===== config.mk =====
export PLATFORM = ihp-sg13g2
export DESIGN_NAME = seq_divider_flat
export DESIGN_NICKNAME = d
export VERILOG_FILES = /design/src/rtl/seq_divider_if.sv /design/src/rtl/seq_divider.sv /design/src/flat_wrapper.sv
export SDC_FILE = /design/constraint.sdc
export NUM_CORES = 1
export LEC_CHECK = 0
export BUFFER_PORTS_ARGS = -buffer_cell sg13g2_buf_2
export CORE_MARGIN = 20
export CORE_UTILIZATION = 35
export CTS_CLUSTER_DIAMETER = 80
export DETAILED_ROUTE_END_ITERATION = 8
export PLACE_DENSITY = 0.57
export SETUP_SLACK_MARGIN = 0.2
export SYNTH_ARGS = -nofsm -noshare
export SYNTH_HDL_FRONTEND = slang
export SYNTH_SLANG_ARGS = --single-unit

===== constraint.sdc =====
create_clock -name clock -period 4.25 [get_ports clock]
set_clock_uncertainty 0.1 [all_clocks]
set_input_delay 0.425 -clock clock [delete_from_list [all_inputs] [get_ports clock]]
set_output_delay 0.425 -clock clock [all_outputs]
set_load 0.02 [all_outputs]

===== src/rtl/seq_divider_if.sv =====
// rtl/seq_divider_if.sv - start/busy/done divider port bundle; signed_op exists only with SEQ_DIV_SIGNED_EN
interface seq_divider_if #(
  parameter int WIDTH = 32
);
  logic             start;
  logic [WIDTH-1:0] a;
  logic [WIDTH-1:0] b;
`ifdef SEQ_DIV_SIGNED_EN
  logic             signed_op;
`endif
  logic             busy;
  logic             done;
  logic             div_by_zero;
  logic [WIDTH-1:0] q;
  logic [WIDTH-1:0] r;

  modport master (
    input  busy, done, div_by_zero, q, r,
    output start, a, b
`ifdef SEQ_DIV_SIGNED_EN
    , signed_op
`endif
  );

  modport slave (
    output busy, done, div_by_zero, q, r,
    input  start, a, b
`ifdef SEQ_DIV_SIGNED_EN
    , signed_op
`endif
  );
endinterface


===== src/rtl/seq_divider.sv =====
// rtl/seq_divider.sv - restoring divider, one quotient bit per clock; SEQ_DIV_SIGNED_EN adds signed operation
module seq_divider #(
  parameter int WIDTH = 32
) (
  input  logic          clock,
  input  logic          reset,
  seq_divider_if.slave  bus
);
  localparam int CNT_W = $clog2(WIDTH + 1);

  typedef enum logic [1:0] {
    IDLE = 2'd0,
    CALC = 2'd1,
    DONE = 2'd2
  } state_t;

  state_t           state_q, state_d;
  logic [WIDTH-1:0] quo_q, quo_d;     // dividend shifting out, quotient shifting in
  logic [WIDTH-1:0] rem_q, rem_d;     // partial remainder, always < divisor
  logic [WIDTH-1:0] div_q, div_d;     // divisor magnitude
  logic [CNT_W-1:0] cnt_q, cnt_d;
  logic [WIDTH-1:0] q_q, q_d;
  logic [WIDTH-1:0] r_q, r_d;
  logic             done_q, done_d;
  logic             dbz_q, dbz_d;
  logic             neg_q_q, neg_q_d; // negate quotient at the end
  logic             neg_r_q, neg_r_d; // negate remainder at the end

  logic             op_signed;
  logic [WIDTH-1:0] a_mag, b_mag;
  logic [WIDTH:0]   rem_sh;
  logic             sub_ok;
  logic [WIDTH-1:0] rem_new, quo_new;

`ifdef SEQ_DIV_SIGNED_EN
  assign op_signed = bus.signed_op;
`else
  assign op_signed = 1'b0;
`endif

  // Operand magnitudes; the most negative value maps onto itself, which is its correct unsigned magnitude
  always_comb begin
    a_mag = (op_signed && bus.a[WIDTH-1]) ? (~bus.a + 1'b1) : bus.a;
    b_mag = (op_signed && bus.b[WIDTH-1]) ? (~bus.b + 1'b1) : bus.b;
  end

  // One restoring step: shift the next dividend bit into the remainder and trial-subtract
  always_comb begin
    rem_sh  = {rem_q, quo_q[WIDTH-1]};
    sub_ok  = (rem_sh >= {1'b0, div_q});
    rem_new = sub_ok ? WIDTH'(rem_sh - {1'b0, div_q}) : rem_sh[WIDTH-1:0];
    quo_new = {quo_q[WIDTH-2:0], sub_ok};
  end

  // Next-state and datapath control
  always_comb begin
    state_d = state_q;
    quo_d   = quo_q;
    rem_d   = rem_q;
    div_d   = div_q;
    cnt_d   = cnt_q;
    q_d     = q_q;
    r_d     = r_q;
    done_d  = done_q;
    dbz_d   = dbz_q;
    neg_q_d = neg_q_q;
    neg_r_d = neg_r_q;
    case (state_q)
      IDLE, DONE: begin
        if (bus.start) begin
          if (bus.b == '0) begin
            // Divide by zero bypasses CALC and reports on the accept edge itself
            q_d     = '1;
            r_d     = bus.a;
            done_d  = 1'b1;
            dbz_d   = 1'b1;
            state_d = DONE;
          end else begin
            quo_d   = a_mag;
            div_d   = b_mag;
            rem_d   = '0;
            cnt_d   = CNT_W'(WIDTH);
            neg_q_d = op_signed && (bus.a[WIDTH-1] ^ bus.b[WIDTH-1]);
            neg_r_d = op_signed && bus.a[WIDTH-1];
            done_d  = 1'b0;
            dbz_d   = 1'b0;
            state_d = CALC;
          end
        end
      end
      CALC: begin
        quo_d = quo_new;
        rem_d = rem_new;
        cnt_d = cnt_q - CNT_W'(1);
        if (cnt_q == CNT_W'(1)) begin
          // Last quotient bit: publish the result, applying signs for the signed case
          q_d     = neg_q_q ? (~quo_new + 1'b1) : quo_new;
          r_d     = neg_r_q ? (~rem_new + 1'b1) : rem_new;
          done_d  = 1'b1;
          state_d = DONE;
        end
      end
      default: state_d = IDLE;
    endcase
  end

  // State registers with synchronous reset
  always_ff @(posedge clock) begin
    if (reset) begin
      state_q <= IDLE;
      quo_q   <= '0;
      rem_q   <= '0;
      div_q   <= '0;
      cnt_q   <= '0;
      q_q     <= '0;
      r_q     <= '0;
      done_q  <= 1'b0;
      dbz_q   <= 1'b0;
      neg_q_q <= 1'b0;
      neg_r_q <= 1'b0;
    end else begin
      state_q <= state_d;
      quo_q   <= quo_d;
      rem_q   <= rem_d;
      div_q   <= div_d;
      cnt_q   <= cnt_d;
      q_q     <= q_d;
      r_q     <= r_d;
      done_q  <= done_d;
      dbz_q   <= dbz_d;
      neg_q_q <= neg_q_d;
      neg_r_q <= neg_r_d;
    end
  end

  assign bus.busy        = (state_q == CALC);
  assign bus.done        = done_q;
  assign bus.div_by_zero = dbz_q;
  assign bus.q           = q_q;
  assign bus.r           = r_q;
endmodule


===== src/flat_wrapper.sv =====
// flat-port wrapper written by rule: the top's interface ports become plain ports
module seq_divider_flat 
#(
  parameter int WIDTH = 32
)
  (clock, reset, bus_busy, bus_done, bus_div_by_zero, bus_q, bus_r, bus_start, bus_a, bus_b);
  seq_divider_if #(.WIDTH(WIDTH)) bus_i ();
  input  logic clock;
  input  logic reset;
  output wire logic [$bits(bus_i.busy)-1:0] bus_busy;
  output wire logic [$bits(bus_i.done)-1:0] bus_done;
  output wire logic [$bits(bus_i.div_by_zero)-1:0] bus_div_by_zero;
  output wire logic [$bits(bus_i.q)-1:0] bus_q;
  output wire logic [$bits(bus_i.r)-1:0] bus_r;
  input wire logic [$bits(bus_i.start)-1:0] bus_start;
  input wire logic [$bits(bus_i.a)-1:0] bus_a;
  input wire logic [$bits(bus_i.b)-1:0] bus_b;
  assign bus_busy = bus_i.busy;
  assign bus_done = bus_i.done;
  assign bus_div_by_zero = bus_i.div_by_zero;
  assign bus_q = bus_i.q;
  assign bus_r = bus_i.r;
  assign bus_i.start = bus_start;
  assign bus_i.a = bus_a;
  assign bus_i.b = bus_b;
  seq_divider #(.WIDTH(WIDTH)) u_core (.clock(clock), .reset(reset), .bus(bus_i));
endmodule

===== ihp-sg13g2_excerpts/config.mk =====
# Some lines of ihp-sg13g2/config.mk
# The design's config.mk overrides what is set with ?=.
export DONT_USE_CELLS += \
sg13g2_lgcp_1 \
sg13g2_sighold \
sg13g2_slgcp_1 \
sg13g2_dfrbp_2
export MIN_ROUTING_LAYER    ?= Metal2
export MAX_ROUTING_LAYER    ?= Metal5

===== ihp-sg13g2_excerpts/tech.lef =====
# Some lines of ihp-sg13g2/lef/sg13g2_tech.lef
LAYER Metal2
  TYPE ROUTING ;
  DIRECTION VERTICAL ;
  PITCH 0.48 ;
  WIDTH 0.20 ;
END Metal2
LAYER Metal3
  TYPE ROUTING ;
  DIRECTION HORIZONTAL ;
  PITCH 0.42 ;
  WIDTH 0.20 ;
END Metal3
LAYER Metal4
  TYPE ROUTING ;
  DIRECTION VERTICAL ;
  PITCH 0.48 ;
  WIDTH 0.20 ;
END Metal4
LAYER Metal5
  TYPE ROUTING ;
  DIRECTION HORIZONTAL ;
  PITCH 0.42 ;
  WIDTH 0.20 ;
END Metal5
# Some lines of ihp-sg13g2/lef/sg13g2_stdcell.lef
SITE CoreSite
  CLASS CORE ;
  SIZE 0.48 BY 3.78 ;
END CoreSite

===== ihp-sg13g2_excerpts/setRC.tcl =====
# Some lines of ihp-sg13g2/setRC.tcl
# kohm/um and pF/um, for estimates until the routed wires are extracted.
set_layer_rc -layer Metal2 -resistance 2.53519E-03 -capacitance 1.69121E-04
set_layer_rc -layer Metal3 -resistance 1.54329E-03 -capacitance 1.82832E-04
set_layer_rc -layer Metal4 -resistance 6.31424E-04 -capacitance 1.66454E-04
set_layer_rc -layer Metal5 -resistance 6.84051E-04 -capacitance 8.57431E-05
set_wire_rc -signal -resistance 2.07259E-03 -capacitance 1.73072E-04
set_wire_rc -clock -resistance 2.48603E-03 -capacitance 1.44812E-04

===== ihp-sg13g2_excerpts/cells.lib =====
/* An excerpt, not the whole library; the values are those that the flow read. Cells: for some kinds
   of gate, the type with the most total area after synthesis (run 1). It also covers part of the
   worst setup path after synthesis (run 1). Some of that path's arcs have their delay table, with
   only the index points near the path's slews and loads. Of an arc's conditions, only those that
   set its delay on the path are kept. The other tables are samples, cut to their first index
   points. Everything else is left out. */
/* ihp-sg13g2/lib/sg13g2_stdcell_typ_1p20V_25C.lib */
library (sg13g2_stdcell_typ_1p20V_25C) {
  delay_model : table_lookup;
  capacitive_load_unit (1,pf);
  leakage_power_unit : "1pW";
  time_unit : "1ns";
  voltage_unit : "1V";
  nom_temperature : 25;
  nom_voltage : 1.2;
  operating_conditions (sg13g2_stdcell_typ_1p20V_25C) {
    process : 1;
    temperature : 25;
    voltage : 1.2;
  }
  lu_table_template (TIMING_DELAY_7x7ds1) {
    variable_1 : input_net_transition;
    variable_2 : total_output_net_capacitance;
  }
  power_lut_template (passive_POWER_7x1ds1) {
    variable_1 : input_transition_time;
  }
  cell (sg13g2_a21o_1) {
    area : 12.7008;
    pin (X) {
      direction : "output";
      function : "((A1*A2)+B1)";
      max_capacitance : 0.3;
      timing () {
        related_pin : "A2";
        timing_sense : positive_unate;
        timing_type : combinational;
        when : "!B1";
        cell_fall (TIMING_DELAY_7x7ds1) {
          index_1 ("0.0966, 0.174, 0.3294");
          index_2 ("0.001, 0.0234, 0.039");
          values ( \
            "0.131804, 0.196942, 0.23306", \
            "0.153553, 0.220067, 0.256482", \
            "0.18601, 0.25557, 0.292401" \
          );
        }
      }
    }
    pin (A1) {
      direction : "input";
      capacitance : 0.00271758;
    }
    pin (A2) {
      direction : "input";
      capacitance : 0.00280734;
    }
    pin (B1) {
      direction : "input";
      capacitance : 0.00263163;
    }
  }
  cell (sg13g2_a21oi_1) {
    area : 9.072;
    cell_leakage_power : 114.477;
    pin (Y) {
      direction : "output";
      function : "!((A1*A2)+B1)";
      max_capacitance : 0.3;
    }
    pin (A1) {
      direction : "input";
      capacitance : 0.00301392;
    }
    pin (A2) {
      direction : "input";
      capacitance : 0.00304949;
    }
    pin (B1) {
      direction : "input";
      capacitance : 0.00287829;
    }
  }
  cell (sg13g2_and3_1) {
    area : 12.7008;
    pin (X) {
      direction : "output";
      function : "(A*B*C)";
      max_capacitance : 0.3;
      timing () {
        related_pin : "C";
        timing_sense : positive_unate;
        timing_type : combinational;
        cell_fall (TIMING_DELAY_7x7ds1) {
          index_1 ("0.0186, 0.0966");
          index_2 ("0.001, 0.0234");
          values ( \
            "0.0691248, 0.127808", \
            "0.107598, 0.167" \
          );
        }
      }
    }
    pin (A) {
      direction : "input";
      capacitance : 0.00253572;
    }
    pin (B) {
      direction : "input";
      capacitance : 0.00251441;
    }
    pin (C) {
      direction : "input";
      capacitance : 0.00252248;
    }
  }
  cell (sg13g2_buf_2) {
    area : 9.072;
    pin (X) {
      direction : "output";
      function : "A";
      max_capacitance : 0.6;
      timing () {
        related_pin : "A";
        timing_sense : positive_unate;
        timing_type : combinational;
        cell_fall (TIMING_DELAY_7x7ds1) {
          index_1 ("0.0186, 0.0966");
          index_2 ("0.001, 0.0468");
          values ( \
            "0.0610477, 0.122568", \
            "0.0973287, 0.160149" \
          );
        }
      }
    }
    pin (A) {
      direction : "input";
      capacitance : 0.00261926;
    }
  }
  cell (sg13g2_dfrbpq_1) {
    area : 48.9888;
    cell_leakage_power : 510.516;
    pin (Q) {
      direction : "output";
      function : "IQ";
      max_capacitance : 0.3;
      timing () {
        related_pin : "CLK";
        timing_sense : non_unate;
        timing_type : rising_edge;
        cell_fall (TIMING_DELAY_7x7ds1) {
          index_1 ("0.0186, 0.0966");
          index_2 ("0.001, 0.0234");
          values ( \
            "0.154285, 0.209118", \
            "0.191894, 0.246853" \
          );
        }
      }
    }
    pin (CLK) {
      direction : "input";
      capacitance : 0.00276968;
      internal_power () {
        rise_power (passive_POWER_7x1ds1) {
          index_1 ("0.0186, 0.0966, 0.174");
          values ( \
            "0.0110468, 0.0106605, 0.0106869" \
          );
        }
      }
    }
    pin (D) {
      direction : "input";
      capacitance : 0.00141962;
    }
    pin (RESET_B) {
      direction : "input";
      capacitance : 0.00508666;
    }
    ff (IQ,IQN) {
      clear : "RESET_B'";
      clocked_on : "CLK";
      next_state : "D";
    }
  }
  cell (sg13g2_nand2_1) {
    area : 7.2576;
    cell_leakage_power : 81.2456;
    pin (Y) {
      direction : "output";
      function : "!(A*B)";
      max_capacitance : 0.3;
    }
    pin (A) {
      direction : "input";
      capacitance : 0.00288593;
    }
    pin (B) {
      direction : "input";
      capacitance : 0.00297812;
    }
  }
  cell (sg13g2_nor2_1) {
    area : 7.2576;
    cell_leakage_power : 82.9235;
    pin (Y) {
      direction : "output";
      function : "!(A+B)";
      max_capacitance : 0.3;
    }
    pin (A) {
      direction : "input";
      capacitance : 0.00304068;
    }
    pin (B) {
      direction : "input";
      capacitance : 0.00291906;
    }
  }
  cell (sg13g2_nor4_2) {
    area : 21.7728;
    pin (Y) {
      direction : "output";
      function : "!(A+B+C+D)";
      max_capacitance : 0.6;
      timing () {
        related_pin : "A";
        timing_sense : negative_unate;
        timing_type : combinational;
        cell_fall (TIMING_DELAY_7x7ds1) {
          index_1 ("0.0966, 0.174, 0.3294");
          index_2 ("0.001, 0.0468, 0.078");
          values ( \
            "0.0613894, 0.131976, 0.169461", \
            "0.0820734, 0.169756, 0.212459", \
            "0.110979, 0.227688, 0.280856" \
          );
        }
      }
    }
    pin (A) {
      direction : "input";
      capacitance : 0.00575888;
    }
    pin (B) {
      direction : "input";
      capacitance : 0.00571716;
    }
    pin (C) {
      direction : "input";
      capacitance : 0.00567206;
    }
    pin (D) {
      direction : "input";
      capacitance : 0.00553397;
    }
  }
}

Yosys cells after proc, flatten, opt, wreduce, memory -nomap -nowiden:

Cells that the tools add are included.

* eq/ne operators: 7
* bitwise logic cells: 1
* multiplexer cells: 26
* $add $sub $neg: 2
* reduce and logical (&&, ||, !) cells: 10
* $lt $le $gt $ge: 1

Operators by type and width (count)
* 2-to-1 mux 32 bit: 11
* one-hot mux 32 bit (2 select lines): 4
* >= comparator 33 x 32 -> 1 bit: 1
* zero test 32 bit: 1
* subtractor 32 bit: 1
* 2-to-1 mux 6 bit: 2
* one-hot mux 6 bit (2 select lines): 1
* AND reduction 3 bit: 3
* equality test 6 x 1 -> 1 bit (second input constant): 1
* 2-to-1 mux 2 bit: 3
* subtractor 6 x 1 -> 6 bit (second input constant): 1
* inequality test 2 x 1 -> 1 bit (second input constant): 2
* inequality test 2 bit (second input constant): 2
* one-hot mux 2 bit (2 select lines): 1
* AND reduction 2 bit: 2
* AND reduction 4 bit: 1
* 2-to-1 mux 1 bit: 3
* equality test 2 x 1 -> 1 bit (second input constant): 1
* equality test 2 bit (second input constant): 1
* zero test 2 bit: 1
* one-hot mux 1 bit (2 select lines): 1
* nonzero test 2 bit: 1
* OR reduction 2 bit: 1
* NOT 1 bit: 1

* bits of input ports: 67
* flip-flop bits (word level): 170
* word-level logic and storage cells: 56

Depth between registers and ports, before layout:

Gate-level depths: netlist (run 1).

* depth in word-level cells: 4
* mapped depth: 15
* depth with buffers taken out: 11

Worst setup path after synthesis (run 1):

Ideal clock, no wire load.

* kind: register -> register
* start: register u_core.div_q[2]
* end: register u_core.r_q[29] (netlist: u_core.bus.r[29])
* cell stages (with the launch flop): 15
* setup time: 126 ps
* path buffers: 3
* data required time: 4024 ps
* path slack: 2229 ps
* data arrival time: 1795 ps
* period minus slack after synthesis: 2021 ps
* cells stage by stage: dfrbpq_1 > buf_8 > nand2b_2 > a221oi_1 > nand3_1 > a21o_1 > buf_4 > a21oi_2 > nor4_2 > or3_1 > buf_2 > or4_1 > and3_1 > o21ai_1 > a21oi_1

* longest elaborated chain between the ends: 4

RTL lines
* from (decl): line seq_divider.sv:20 `logic [WIDTH-1:0] div_q, div_d;`
* from (signal assigned): line seq_divider.sv:125 `div_q <= div_d;`
* subtractor 32 bit / >= comparator 33 x 32 -> 1 bit (equally long branches): line seq_divider.sv:51, seq_divider.sv:50
* 2-to-1 mux 32 bit (*): line seq_divider.sv:51 `rem_new = sub_ok ? WIDTH'(rem_sh - {1'b0, div_q}) : rem_sh[WIDTH-1:0];`
* 2-to-1 mux 32 bit (*): line seq_divider.sv:95 `if (cnt_q == CNT_W'(1)) begin`
* one-hot mux 32 bit (2 select lines) (*): line seq_divider.sv:68 `case (state_q)`
* to (signal assigned): line seq_divider.sv:128 `r_q <= r_d;`
* to (decl): line seq_divider.sv:23 `logic [WIDTH-1:0] r_q, r_d;`

Every way passes the cells marked *; elsewhere a longest branch is shown, timed or not. The select of a mux whose other input is x is not followed.
A chain may end at the register's enable or synchronous reset.

Worst setup path after layout (run 1):

* start: register u_core.div_q[18]
* end: register u_core.r_q[20] (netlist: u_core.bus.r[20])

Same word-level chain as after synthesis.

Use of the excerpt's cells after synthesis (run 1):

Cells by type
* dfrbpq_1: count 170, total area 8328.1 um^2
* a21oi_1: count 128, total area 1161.2 um^2
* nor2_1: count 149, total area 1081.4 um^2
* nand2_1: count 128, total area 929.0 um^2
* a21o_1: count 18, total area 228.6 um^2
* buf_2: count 23, total area 208.7 um^2
* and3_1: count 14, total area 177.8 um^2
* nor4_2: count 2, total area 43.5 um^2
* other types (28): count 721, total area 7261.0 um^2
* total: count 1353, total area 19419.3 um^2

Worst setup path after synthesis (run 1), arc by arc:

Ideal clock, no wire load.

* kind: register -> register
* launch clock arrival: 0.0000 ns

Arcs
* dfrbpq_1: arc CLK->Q, transitions rise->fall, slew at the input 0.0000 ns, fanout 1, load capacitance 0.0084 pF, cell delay 0.1635 ns
* buf_8: arc A->X, transitions fall->fall, slew at the input 0.0358 ns, fanout 6, load capacitance 0.0190 pF, cell delay 0.0776 ns
* nand2b_2: arc A_N->Y, transitions fall->fall, slew at the input 0.0233 ns, fanout 2, load capacitance 0.0058 pF, cell delay 0.0974 ns
* a221oi_1: arc B1->Y, transitions fall->rise, slew at the input 0.0432 ns, fanout 3, load capacitance 0.0093 pF, cell delay 0.1790 ns
* nand3_1: arc B->Y, transitions rise->fall, slew at the input 0.1852 ns, fanout 4, load capacitance 0.0114 pF, cell delay 0.1725 ns
* a21o_1: arc A2->X, transitions fall->fall, slew at the input 0.1329 ns, fanout 1, load capacitance 0.0036 pF, cell delay 0.1495 ns
* buf_4: arc A->X, transitions fall->fall, slew at the input 0.0304 ns, fanout 5, load capacitance 0.0174 pF, cell delay 0.0795 ns
* a21oi_2: arc A1->Y, transitions fall->rise, slew at the input 0.0287 ns, fanout 3, load capacitance 0.0144 pF, cell delay 0.0858 ns
* nor4_2: arc A->Y, transitions rise->fall, slew at the input 0.0983 ns, fanout 7, load capacitance 0.0230 pF, cell delay 0.0960 ns
* or3_1: arc A->X, transitions fall->fall, slew at the input 0.0690 ns, fanout 1, load capacitance 0.0026 pF, cell delay 0.1557 ns
* buf_2: arc A->X, transitions fall->fall, slew at the input 0.0335 ns, fanout 7, load capacitance 0.0205 pF, cell delay 0.0942 ns
* or4_1: arc C->X, transitions fall->fall, slew at the input 0.0443 ns, fanout 2, load capacitance 0.0055 pF, cell delay 0.1920 ns
* and3_1: arc C->X, transitions fall->fall, slew at the input 0.0500 ns, fanout 2, load capacitance 0.0066 pF, cell delay 0.0992 ns
* o21ai_1: arc A1->Y, transitions fall->rise, slew at the input 0.0333 ns, fanout 1, load capacitance 0.0031 pF, cell delay 0.0870 ns
* a21oi_1: arc A2->Y, transitions rise->fall, slew at the input 0.0744 ns, fanout 1, load capacitance 0.0014 pF, cell delay 0.0662 ns

* data arrival time: 1.7950 ns
* data required time: 4.0240 ns
* path slack: 2.2290 ns

==> summary.md, run 1 <==
| Metric | Value |
|---|---|
| Vias in the first global route | `just over 10000` |
| Synthesized cell area | `19400 um2` |
| Vias per std cell | `5.87` |
| NumNets Final | `~1800` |
| ANT cells | `0` |
| Area growth, synth to finish | `19.6%` |
| Tap cells | `0` |
| DRT Pass-1 Iters | `4` |
| Synth Register Bits | `170` |
| Share of power burned in registers | `0.467` |
| Largest net degree at the start of global routing | `17` |
| Status | `finished, violations left` |
| RSZ-0062 raised after global routing | `false` |
| Post-cts sizing count | `0` |
| Part of the power in the clock network | `0.331` |
| Core ar. | `54200 um2` |
| Post-route ant nets | `0` |
| Fin worst setup slack | `between 1 and 1.5 ns` |
| Crit start category | `register` |
| Setup Buffers After CTS | `0` |
| Syn_area_per_cell | `14.4 um2` |
| Worst-Skew Late Latency | `0.39 ns` |
| Multi-input gate area | `around 9900 um2` |
| Total CTS buffers | `about 50` |
| Die width | `276 um` |
| Clk slew on worst S/H paths | `0.03 ns` |
| Max cap viols | `0` |
| Critical path fanouts, max | `8` |
| Gr usage total | `0.0803` |
| Max-fanout violation count | `1` |
| Slew margin rel. | `0.822` |
| Minimum clock period | `around 2.9 ns` |
| Switching share of power | `0.250` |
| Synth area leader | `dfrbpq_1` |
| Final Hold Violating Endpoints | `0` |
| Leakage | `approximately 2 uW` |
| Most frequent cell after synthesis | `dfrbpq_1` |
| Initial Utilization | `0.358` |
| Max-slew violations | `0` |
| Int Pwr | `3850 uW` |
| Via count | `10000` |
| Comb power frac | `0.203` |
| CTS tree | `built` |
| Register Area | `8330 um2` |
| Root buffer cell | `buf_8` |
| Seq/Total Area, Yosys | `0.429` |
| Synth warnings | `1` |
| Syn Inst Count | `~1400` |
| Post-Route Setup TNS | `0 ns` |
| Num ports | `134` |
| PortBufs | `133` |
| Share of Yosys cell area claimed by the top area cell type | `0.429` |
| Fill count | `3462` |
| Net switching power | `1280 uW` |
| Initial antenna violation count | `0` |
| Initial DRC count | `between 400 and 500` |
| Crit Path Class | `reg -> reg` |
| Final setup viols | `0` |
| First-pass GRT wire length | `71.6 mm` |
| Dpl cells | `1650` |
| Remaining Overflow, GRT | `0` |
| H-tree Lvls | `5` |
| Die Y | `276 um` |
| Slew @ Worst Pin | `0.446 ns` |
| Max Clk Rate | `344 MHz` |
| Hold_buf cts | `0` |
| GPL Wtd Cong | `0.529` |
| Worst Path Arrival | `3.05 ns` |
| CTS Sinks | `170` |
| Pwr per Cell Area | `221 nW/um2` |
| Routed wire length | `approximately 47 mm` |
| Maximum vdd drop | `5040 uV` |
| Failing checks | `fanout limit` |
| Synth Flop Type | `dfrbpq_1` |
| Pre-CTS setup slack | `between 1 and 1.5 ns` |
| R2r setup slk | `1.35 ns` |
| Hold crit path type | `in -> reg` |
| Non-filler instance count after layout | `1709` |
| DIE AREA | `75900 um2` |
| Clock buffer depth | `3` |
| CP endpoint kind | `register` |
| Wirelength per Cell | `~27 um` |
| Core Rows | `61` |
| Share of cells above drive strength 1 | `0.112` |
| DRC violations left | `0` |
| DP HPWL | `38.0 mm` |
| Worst Path Required | `4.39 ns` |
| Top post-synthesis cells by area | `dfrbpq_1 43%, a21oi_1 6.0%, nor2_1 5.6%, nand2_1 4.8%, o21ai_1 4.6%` |
| Yosys cell types | `36` |
| Post-synth top cells | `170 x dfrbpq_1, 149 x nor2_1, 128 x a21oi_1, 128 x nand2_1, 98 x o21ai_1` |
| Crit share post-route | `0.683` |
-- cells by family after synthesis --
family | Yosys count | share of synthesized area
and+or+nand+nor | 680 | 0.307
AOI/OAI and AO/OA | 269 | 0.135
DFF | 170 | 0.429
buffers and inverters | 149 | 0.0602
xor gates and xnor gates | 50 | 0.0374
muxes | 34 | 0.0318
other | 1 | 0.000374
-- final cells by class --
class | instances | share of cell area
multi-input cells | 1033 | 0.427
flip-flops and latches | 170 | 0.358
repair buffers | 247 | 0.0875
clock buffers | 49 | 0.0647
tie cells | 170 | 0.0531
inverters | 30 | 0.00703
clock inverters | 10 | 0.00234
-- registers in the layout, indices dropped and copies added, names as in the netlist --
signal,flops
u_core.bus.div_by_zero,1
u_core.quo_q,32
u_core.bus.q,32
u_core.bus.done,1
u_core.state_q,2
u_core.cnt_q,6
u_core.bus.r,32
u_core.div_q,32
u_core.rem_q,32
-- metrics by stage --
step / total power [uW] / cell area [um2] / hold WS (ns) / utilization
after detailed placement: 3440 / 21700 / 0.188 / 0.400
after global routing: 5360 / 23200 / 0.118 / 0.428
after CTS: 5140 / 23200 / 0.0996 / 0.428
final: 5130 / 23200 / 0.132 / 0.428
after floorplan: 3150 / 20600 / 0.180 / -
after global placement: 3440 / 21700 / 0.177 / 0.400
-- worst max-delay path, cell delays in order (launching register included) --
cell and delay [ns]:
dfrbpq_1 0.24, buf_1 0.21, nor2b_1 0.12, or4_1 0.19, nor3_1 0.20, nand4_1 0.24, a21oi_2 0.15, nor4_2 0.08
buf_1 0.20, or3_1 0.26, buf_1 0.19, buf_1 0.19, nor3_1 0.11, mux2_1 0.13, o21ai_1 0.08, a21oi_1 0.09
-- layer usage --
| metal | share of wire | track usage | wire length (um) |
|---|---|---|---|
| Metal4 | 0.027 | 0.000282 | 1250 |
| Metal3 | 0.45 | 0.131 | 21100 |
| Metal5 | 0 | 0 | 0 |
| Metal2 | 0.52 | 0.196 | 24400 |
-- cells in the final DEF, fill, tap and decap left out, types with 49 or more instances in the layout --
master | synthesis | routed
and2_1 | 59 | 59
dfrbpq_1 | 170 | 170
tiehi | 1 | 170
nor2_1 | 149 | 149
buf_2 | 23 | 133
nor3_1 | 89 | 89
nand2b_1 | 49 | 49
o21ai_1 | 98 | 98
nand3_1 | 57 | 57
a21oi_1 | 128 | 128
buf_1 | 86 | 114
nand2_1 | 128 | 128
-- power by group through the flow --
stage | Sequential (uW) | Clock [uW] | Combinational [uW]
after floorplan | 2390 | 0 | 758
final | 2390 | 1700 | 1040
after global placement | 2410 | 0 | 1020
after detailed placement | 2410 | 0 | 1030
after CTS | 2400 | 1710 | 1040
after global routing | 2400 | 1800 | 1160
-- final timing paths --
kind                                  startpoint               end  depth (start not counted)
worst max-delay path            u_core.div_q[18]  u_core.bus.r[20]                         15
worst min-delay path                   bus_b[22]  u_core.div_q[22]                          3
worst max register to register  u_core.div_q[18]  u_core.bus.r[20]                         15
worst min register to register  u_core.rem_q[25]  u_core.rem_q[25]                          2
(Power assumes the default switching activity.)
==> run 2: changes to the inputs <==
==> constraint.sdc (replaced) <==
create_clock -name clock -period 3 [get_ports clock]
set_clock_uncertainty 0.1 [all_clocks]
set_input_delay 0.3 -clock clock [delete_from_list [all_inputs] [get_ports clock]]
set_output_delay 0.3 -clock clock [all_outputs]
set_load 0.02 [all_outputs]
==> run 2 against run 1 <==
  * The run still ends with fanout limit unresolved
  * First-iteration DRC count grew 36%
  * Flip-flop and latch count did not move
  * Worst setup slack worse by 0.88 ns
  * Routed wire length is 2.0% higher
  * Non-clock buffer count rose by 24
  * Clock-buffer cell count is the same
  * Final cell count up 1.4%
  * Fmax is 15% higher
  * Design area up 1.2%
  * Critical endpoint is now u_core.bus.r[30]
==> summary.md, run 2 (synthesis results as in run 1) <==
| Metric | Value |
|---|---|
| Status | `finished, violations left` |
| Failing checks | `fanout limit` |
| Num ports | `134` |
| Share of cells above drive strength 1 | `0.113` |
| Slew margin rel. | `0.865` |
| ANT cells | `0` |
| Reg2reg start | `u_core.div_q[2]` |
| Hold crit path type | `in -> reg` |
| Die Y | `276 um` |
| Comb power frac | `0.206` |
| Maximum vdd drop | `6480 uV` |
| Slew @ Worst Pin | `approximately 0.34 ns` |
| RSZ-0062 raised after global routing | `false` |
| Part of the power in the clock network | `0.328` |
| Worst Path Arrival | `2.66 ns` |
| Root buffer cell | `buf_8` |
| Area growth, synth to finish | `21.1%` |
| Vias per std cell | `5.94` |
| Core ar. | `between 50000 and 60000 um2` |
| Crit share post-route | `0.843` |
| DP HPWL | `38.8 mm` |
| DIE AREA | `around 76000 um2` |
| Core Rows | `61` |
| Hold path startpoint | `bus_b[10]` |
| Smallest hold slack | `~0.011 ns` |
| Via count | `between 10000 and 15000` |
| Max Clk Rate | `395 MHz` |
| Critical Path Source | `u_core.div_q[2]` |
| GPL Wtd Cong | `0.533` |
| Share of power burned in registers | `0.467` |
| Die width | `276 um` |
| Initial DRC count | `599` |
| Crit Path Class | `reg -> reg` |
| Worst-Skew Late Latency | `0.37 ns` |
| Post-cts sizing count | `0` |
| Fill count | `around 3400` |
| PortBufs | `133` |
| NumNets Final | `1792` |
| Initial Utilization | `0.358` |
| CP endpoint kind | `register` |
| Post-route ant nets | `0` |
| Post-Route Setup TNS | `0 ns` |
| Int Pwr | `approximately 5500 uW` |
| Clk slew on worst S/H paths | `0.03 ns` |
| Switching share of power | `0.248` |
| Minimum clock period | `2.53 ns` |
| Max cap viols | `0` |
| Final Hold Violating Endpoints | `0` |
| Pwr per Cell Area | `309 nW/um2` |
| Routed wire length | `47.8 mm` |
| CTS Sinks | `170` |
| Crit start category | `register` |
| Max-slew violations | `0` |
| DRC violations left | `0` |
| Final setup viols | `0` |
| H-tree Lvls | `5` |
| Max-fanout violation count | `1` |
| Gr usage total | `0.0817` |
| Remaining Overflow, GRT | `0` |
| DRT Pass-1 Iters | `5` |
| Commonest cells after routing, fill and taps aside | `170 x dfrbpq_1, 170 x tiehi, 149 x nor2_1, 137 x buf_2` |
| R2r setup slk | `~0.47 ns` |
| First-pass GRT wire length | `roughly 73 mm` |
| Wirelength per Cell | `27.6 um` |
| Clock buffer depth | `3` |
| CTS tree | `built` |
| Vias in the first global route | `10400` |
| Largest net degree at the start of global routing | `17` |
| Initial antenna violation count | `0` |
| Critical path fanouts, max | `8` |
| Net switching power | `1810 uW` |
| Worst Path Required | `3.13 ns` |
| Leakage | `2.02 uW` |
| Total CTS buffers | `49` |
| Tap cells | `0` |
run 2: per-stage QoR:
stage,worst slack (ns),std cells,cell area [um2],utilization,power [uW]
2_1_floorplan,0.979,1522,20600,-,4460
3_3_place_gp,0.555,1659,21800,0.401,4870
3_5_place_dp,0.499,1659,21800,0.401,4890
4_1_cts,0.411,1721,23400,0.431,7290
5_1_grt,0.254,1733,23500,0.434,7580
6_report,0.470,1733,23500,0.434,7270
run 2: per-layer routing:
metal | global-route usage | wire length (um) | vias to the layer above
Metal1 | - | - | 5335
Metal3 | 0.132 | 21500 | 218
Metal5 | 0 | 0 | -
Metal2 | 0.202 | 24800 | 4737
Metal4 | 0.000338 | 1490 | 0
run 2: power groups by stage:
stage	clock network, uW	registers (uW)	logic, uW
floorplan	0	3390	1070
global placement	0	3420	1450
detailed placement	0	3420	1470
CTS	2420	3390	1480
global route	2520	3410	1650
finish	2380	3390	1490
run 2: area by class of cell:
class	count	area [um2]	area share
Clock inverter	10	54.4	0.00231
Clock buffer	49	1500	0.0639
Timing Repair Buffer	271	2320	0.0987
Multi-Input combinational cell	1033	9920	0.422
Sequential cell	170	8330	0.354
Tie cell	170	1230	0.0525
Inverter	30	163	0.00694
run 2: critical path, stage by stage (launching register included):
cell and delay (ns):
dfrbpq_1 0.22, nand2b_2 0.13, a221oi_1 0.21, nand3_1 0.22
a21o_1 0.25, a21oi_2 0.13, nor4_2 0.08, buf_1 0.15
or3_1 0.27, nor4_1 0.24, xnor2_1 0.22, a221oi_1 0.16
run 2: final timing paths:
kind,to,cells after the start
setup / recovery,u_core.bus.r[30],11
hold / removal,u_core.div_q[10],3
setup reg to reg,u_core.bus.r[30],11
hold reg to reg,u_core.bus.r[0],2
run 2: what timing repair did:
item	4_1_cts	5_1_grt
setup buffers	0	4
endpoints found under the hold margin	3	8
hold buffers	3	8
setup endpoints to repair	0	1
==> run 3: changes to the inputs <==
--- a/config.mk
+++ b/config.mk
@@ -10,7 +10,7 @@
 export CORE_UTILIZATION = 35
 export CTS_CLUSTER_DIAMETER = 80
 export DETAILED_ROUTE_END_ITERATION = 8
-export PLACE_DENSITY = 0.57
+export PLACE_DENSITY = 0.59
 export SETUP_SLACK_MARGIN = 0.2
 export SYNTH_ARGS = -nofsm -noshare
 export SYNTH_HDL_FRONTEND = slang
==> constraint.sdc (replaced) <==
create_clock -name clock -period 2.2 [get_ports clock]
set_clock_uncertainty 0.1 [all_clocks]
set_input_delay 0.22 -clock clock [delete_from_list [all_inputs] [get_ports clock]]
set_output_delay 0.22 -clock clock [all_outputs]
set_load 0.02 [all_outputs]
==> run 3 against run 2 <==
  * The run ends with fanout limit, setup timing unresolved
  * Power increased by 50%
  * Critical path depth increased by 5
  * Design area increased by 17%
  * Combinational power increased by 110%
  * Sequential share of layout area decreased by 4.9 points
  * Clock power increased by 37%
  * Largest cell class unchanged
==> summary.md, run 3 (synthesis results as in run 1) <==
| Metric | Value |
|---|---|
| Slew margin rel. | `0.887` |
| ANT cells | `0` |
| Tap cells | `0` |
| Max-fanout violation count | `1` |
| Gr usage total | `0.0900` |
| Initial DRC count | `611` |
| Worst Path Required | `2.37 ns` |
| Non-filler instance count after layout | `2075` |
| Crit Path Class | `reg -> reg` |
| Final setup viols | `30` |
| PortBufs | `approximately 130` |
| Wirelength per Cell | `25.6 um` |
| Initial antenna violation count | `0` |
| Critical Path Most Common Cell | `buf_1` |
| CTS tree | `built` |
| H-tree Lvls | `5` |
| Slowest-stage cell, CP | `nor4_1` |
| Fin worst setup slack | `-0.111 ns` |
| Share of cells above drive strength 1 | `0.183` |
| Die Y | `276 um` |
| Clk slew on worst S/H paths | `about 0.03 ns` |
| Post-route ant nets | `0` |
| NumNets Final | `2134` |
| DP HPWL | `~42 mm` |
| Critical path fanouts, max | `4` |
| Largest net degree at the start of global routing | `17` |
| Final Hold Violating Endpoints | `0` |
| Max cap viols | `0` |
| Maximum vdd drop | `approximately 7600 uV` |
| DRC violations left | `0` |
| Vias in the first global route | `roughly 12000` |
| Pwr per Cell Area | `399 nW/um2` |
| CP max stage delay | `around 0.22 ns` |
| Routed wire length | `53.0 mm` |
| Commonest cells after routing, fill and taps aside | `336 x buf_1, 199 x buf_2, 170 x tiehi, 155 x dfrbpq_1, 147 x nor2_1` |
| GPL Wtd Cong | `0.536` |
| Area growth, synth to finish | `41.2%` |
| Worst path cell trace | `buf_1 > xnor2_1 > nand4_1 > or4_1 > a21o_2 > a21oi_2 > nor4_2 > buf_2 > buf_1 > buf_1 > nor4_1 > o21ai_1 > and3_1 > buf_1 > o21ai_1 > nand2_1` |
| Total CTS buffers | `49` |
| Status | `finished, violations left` |
| Die width | `~280 um` |
| Worst-Skew Late Latency | `0.39 ns` |
| Core ar. | `54200 um2` |
| Total chip power | `10900 uW` |
| CTS Sinks | `between 150 and 200` |
| Max-slew violations | `0` |
| Max Clk Rate | `433 MHz` |
| Crit share post-route | `1.05` |
| Crit start category | `register` |
| Worst Path Arrival | `2.48 ns` |
| Clock buffer depth | `3` |
| Num ports | `134` |
| Core Rows | `61` |
| Hold crit path type | `in -> reg` |
| First-pass GRT wire length | `approximately 80 mm` |
| Slew @ Worst Pin | `0.283 ns` |
| Remaining Overflow, GRT | `0` |
| Via count | `11700` |
| Minimum clock period | `~2.3 ns` |
| Failing checks | `fanout limit, setup timing` |
| Top delay family on crit path | `simple AND/OR/NAND/NOR gates` |
| Most common cell after layout, fill and taps aside | `buf_1` |
| Initial Utilization | `0.358` |
| Leakage | `1.82 uW` |
| Vias per std cell | `5.62` |
| RSZ-0062 raised after global routing | `true` |
| Worst path bufs/invs | `5` |
| CP endpoint kind | `register` |
| DIE AREA | `75900 um2` |
| Dpl cells | `approximately 1900` |
| Root buffer cell | `buf_8` |
| DRT Pass-1 Iters | `4` |
run 3: cell count changes in the layout (fill, tap and decap cells not counted), moves of 11 or more:
| cell | delta |
|---|---|
| nor4_2 | +23 |
| nor3_2 | +11 |
| buf_1 | +214 |
| a21oi_1 | -25 |
| dfrbpq_1 | -15 |
| buf_8 | +16 |
| buf_2 | +62 |
| a21oi_2 | +25 |
| buf_4 | +12 |
| dfrbpq_2 | +15 |
| nor4_1 | -23 |
| dlygate4sd3_1 | +36 |
| nor3_1 | -11 |
run 3: layout make-up:
class / instances / area, um2
sequential: 170 / 8360
clock buffer: 49 / 1500
inverter: 30 / 165
fill: 3255 / 26800
multi-input combinational: 1033 / 10400
clock inverter: 10 / 54.4
timing repair buffer: 613 / 5670
tie: 170 / 1230
run 3: timing repair:
item / in CTS / in global routing
endpoints found under the hold margin: 38 / 11
setup buffers: 49 / 26
resized for setup: 87 / 50
endpoints found under the setup margin: 67 / 148
gates cloned: 0 / 0
hold buffers: 38 / 9
pin swaps: 99 / 67
run 3: final timing paths:
check                   startpoint  slack, ns  cells after the start                to
setup reg to reg  u_core.div_q[13]      -0.11                     16  u_core.rem_q[29]
hold / removal           bus_a[19]       0.05                      4  u_core.quo_q[19]
setup / recovery  u_core.div_q[13]      -0.11                     16  u_core.rem_q[29]
hold reg to reg    u_core.bus.r[0]       0.20                      2   u_core.bus.r[0]
run 3: metrics by stage:
stage	utilization	setup WS (ns)	instance area (um2)	hold WS, ns	setup TNS [ns]
after detailed placement	0.437	-0.160	23700	0.185	-1.73
after CTS	0.493	-0.00637	26700	0.00316	-0.00637
final	0.506	-0.111	27400	0.0485	-1.13
after global routing	0.506	-0.269	27400	0.00607	-9.86
after global placement	0.437	-0.303	23700	0.176	-1.55
after floorplan	-	0.198	20600	0.180	0
run 3: tightest hold or removal path, stage by stage:
cell	delay, ns
buf_2	0.07
mux2_1	0.11
nor2_1	0.06
nor3_1	0.04
run 3: per-layer routing:
layer | GRT usage | wire (um)
Metal3 | 0.145 | 23500
Metal2 | 0.221 | 27700
Metal4 | 0.00237 | 1810
Metal5 | 0 | 1
run 3: report_power, final:
group	total, uW	internal [uW]	switching [uW]
sequential	4600	4490	107
combinational	3080	1470	1600
clock	3250	2170	1080
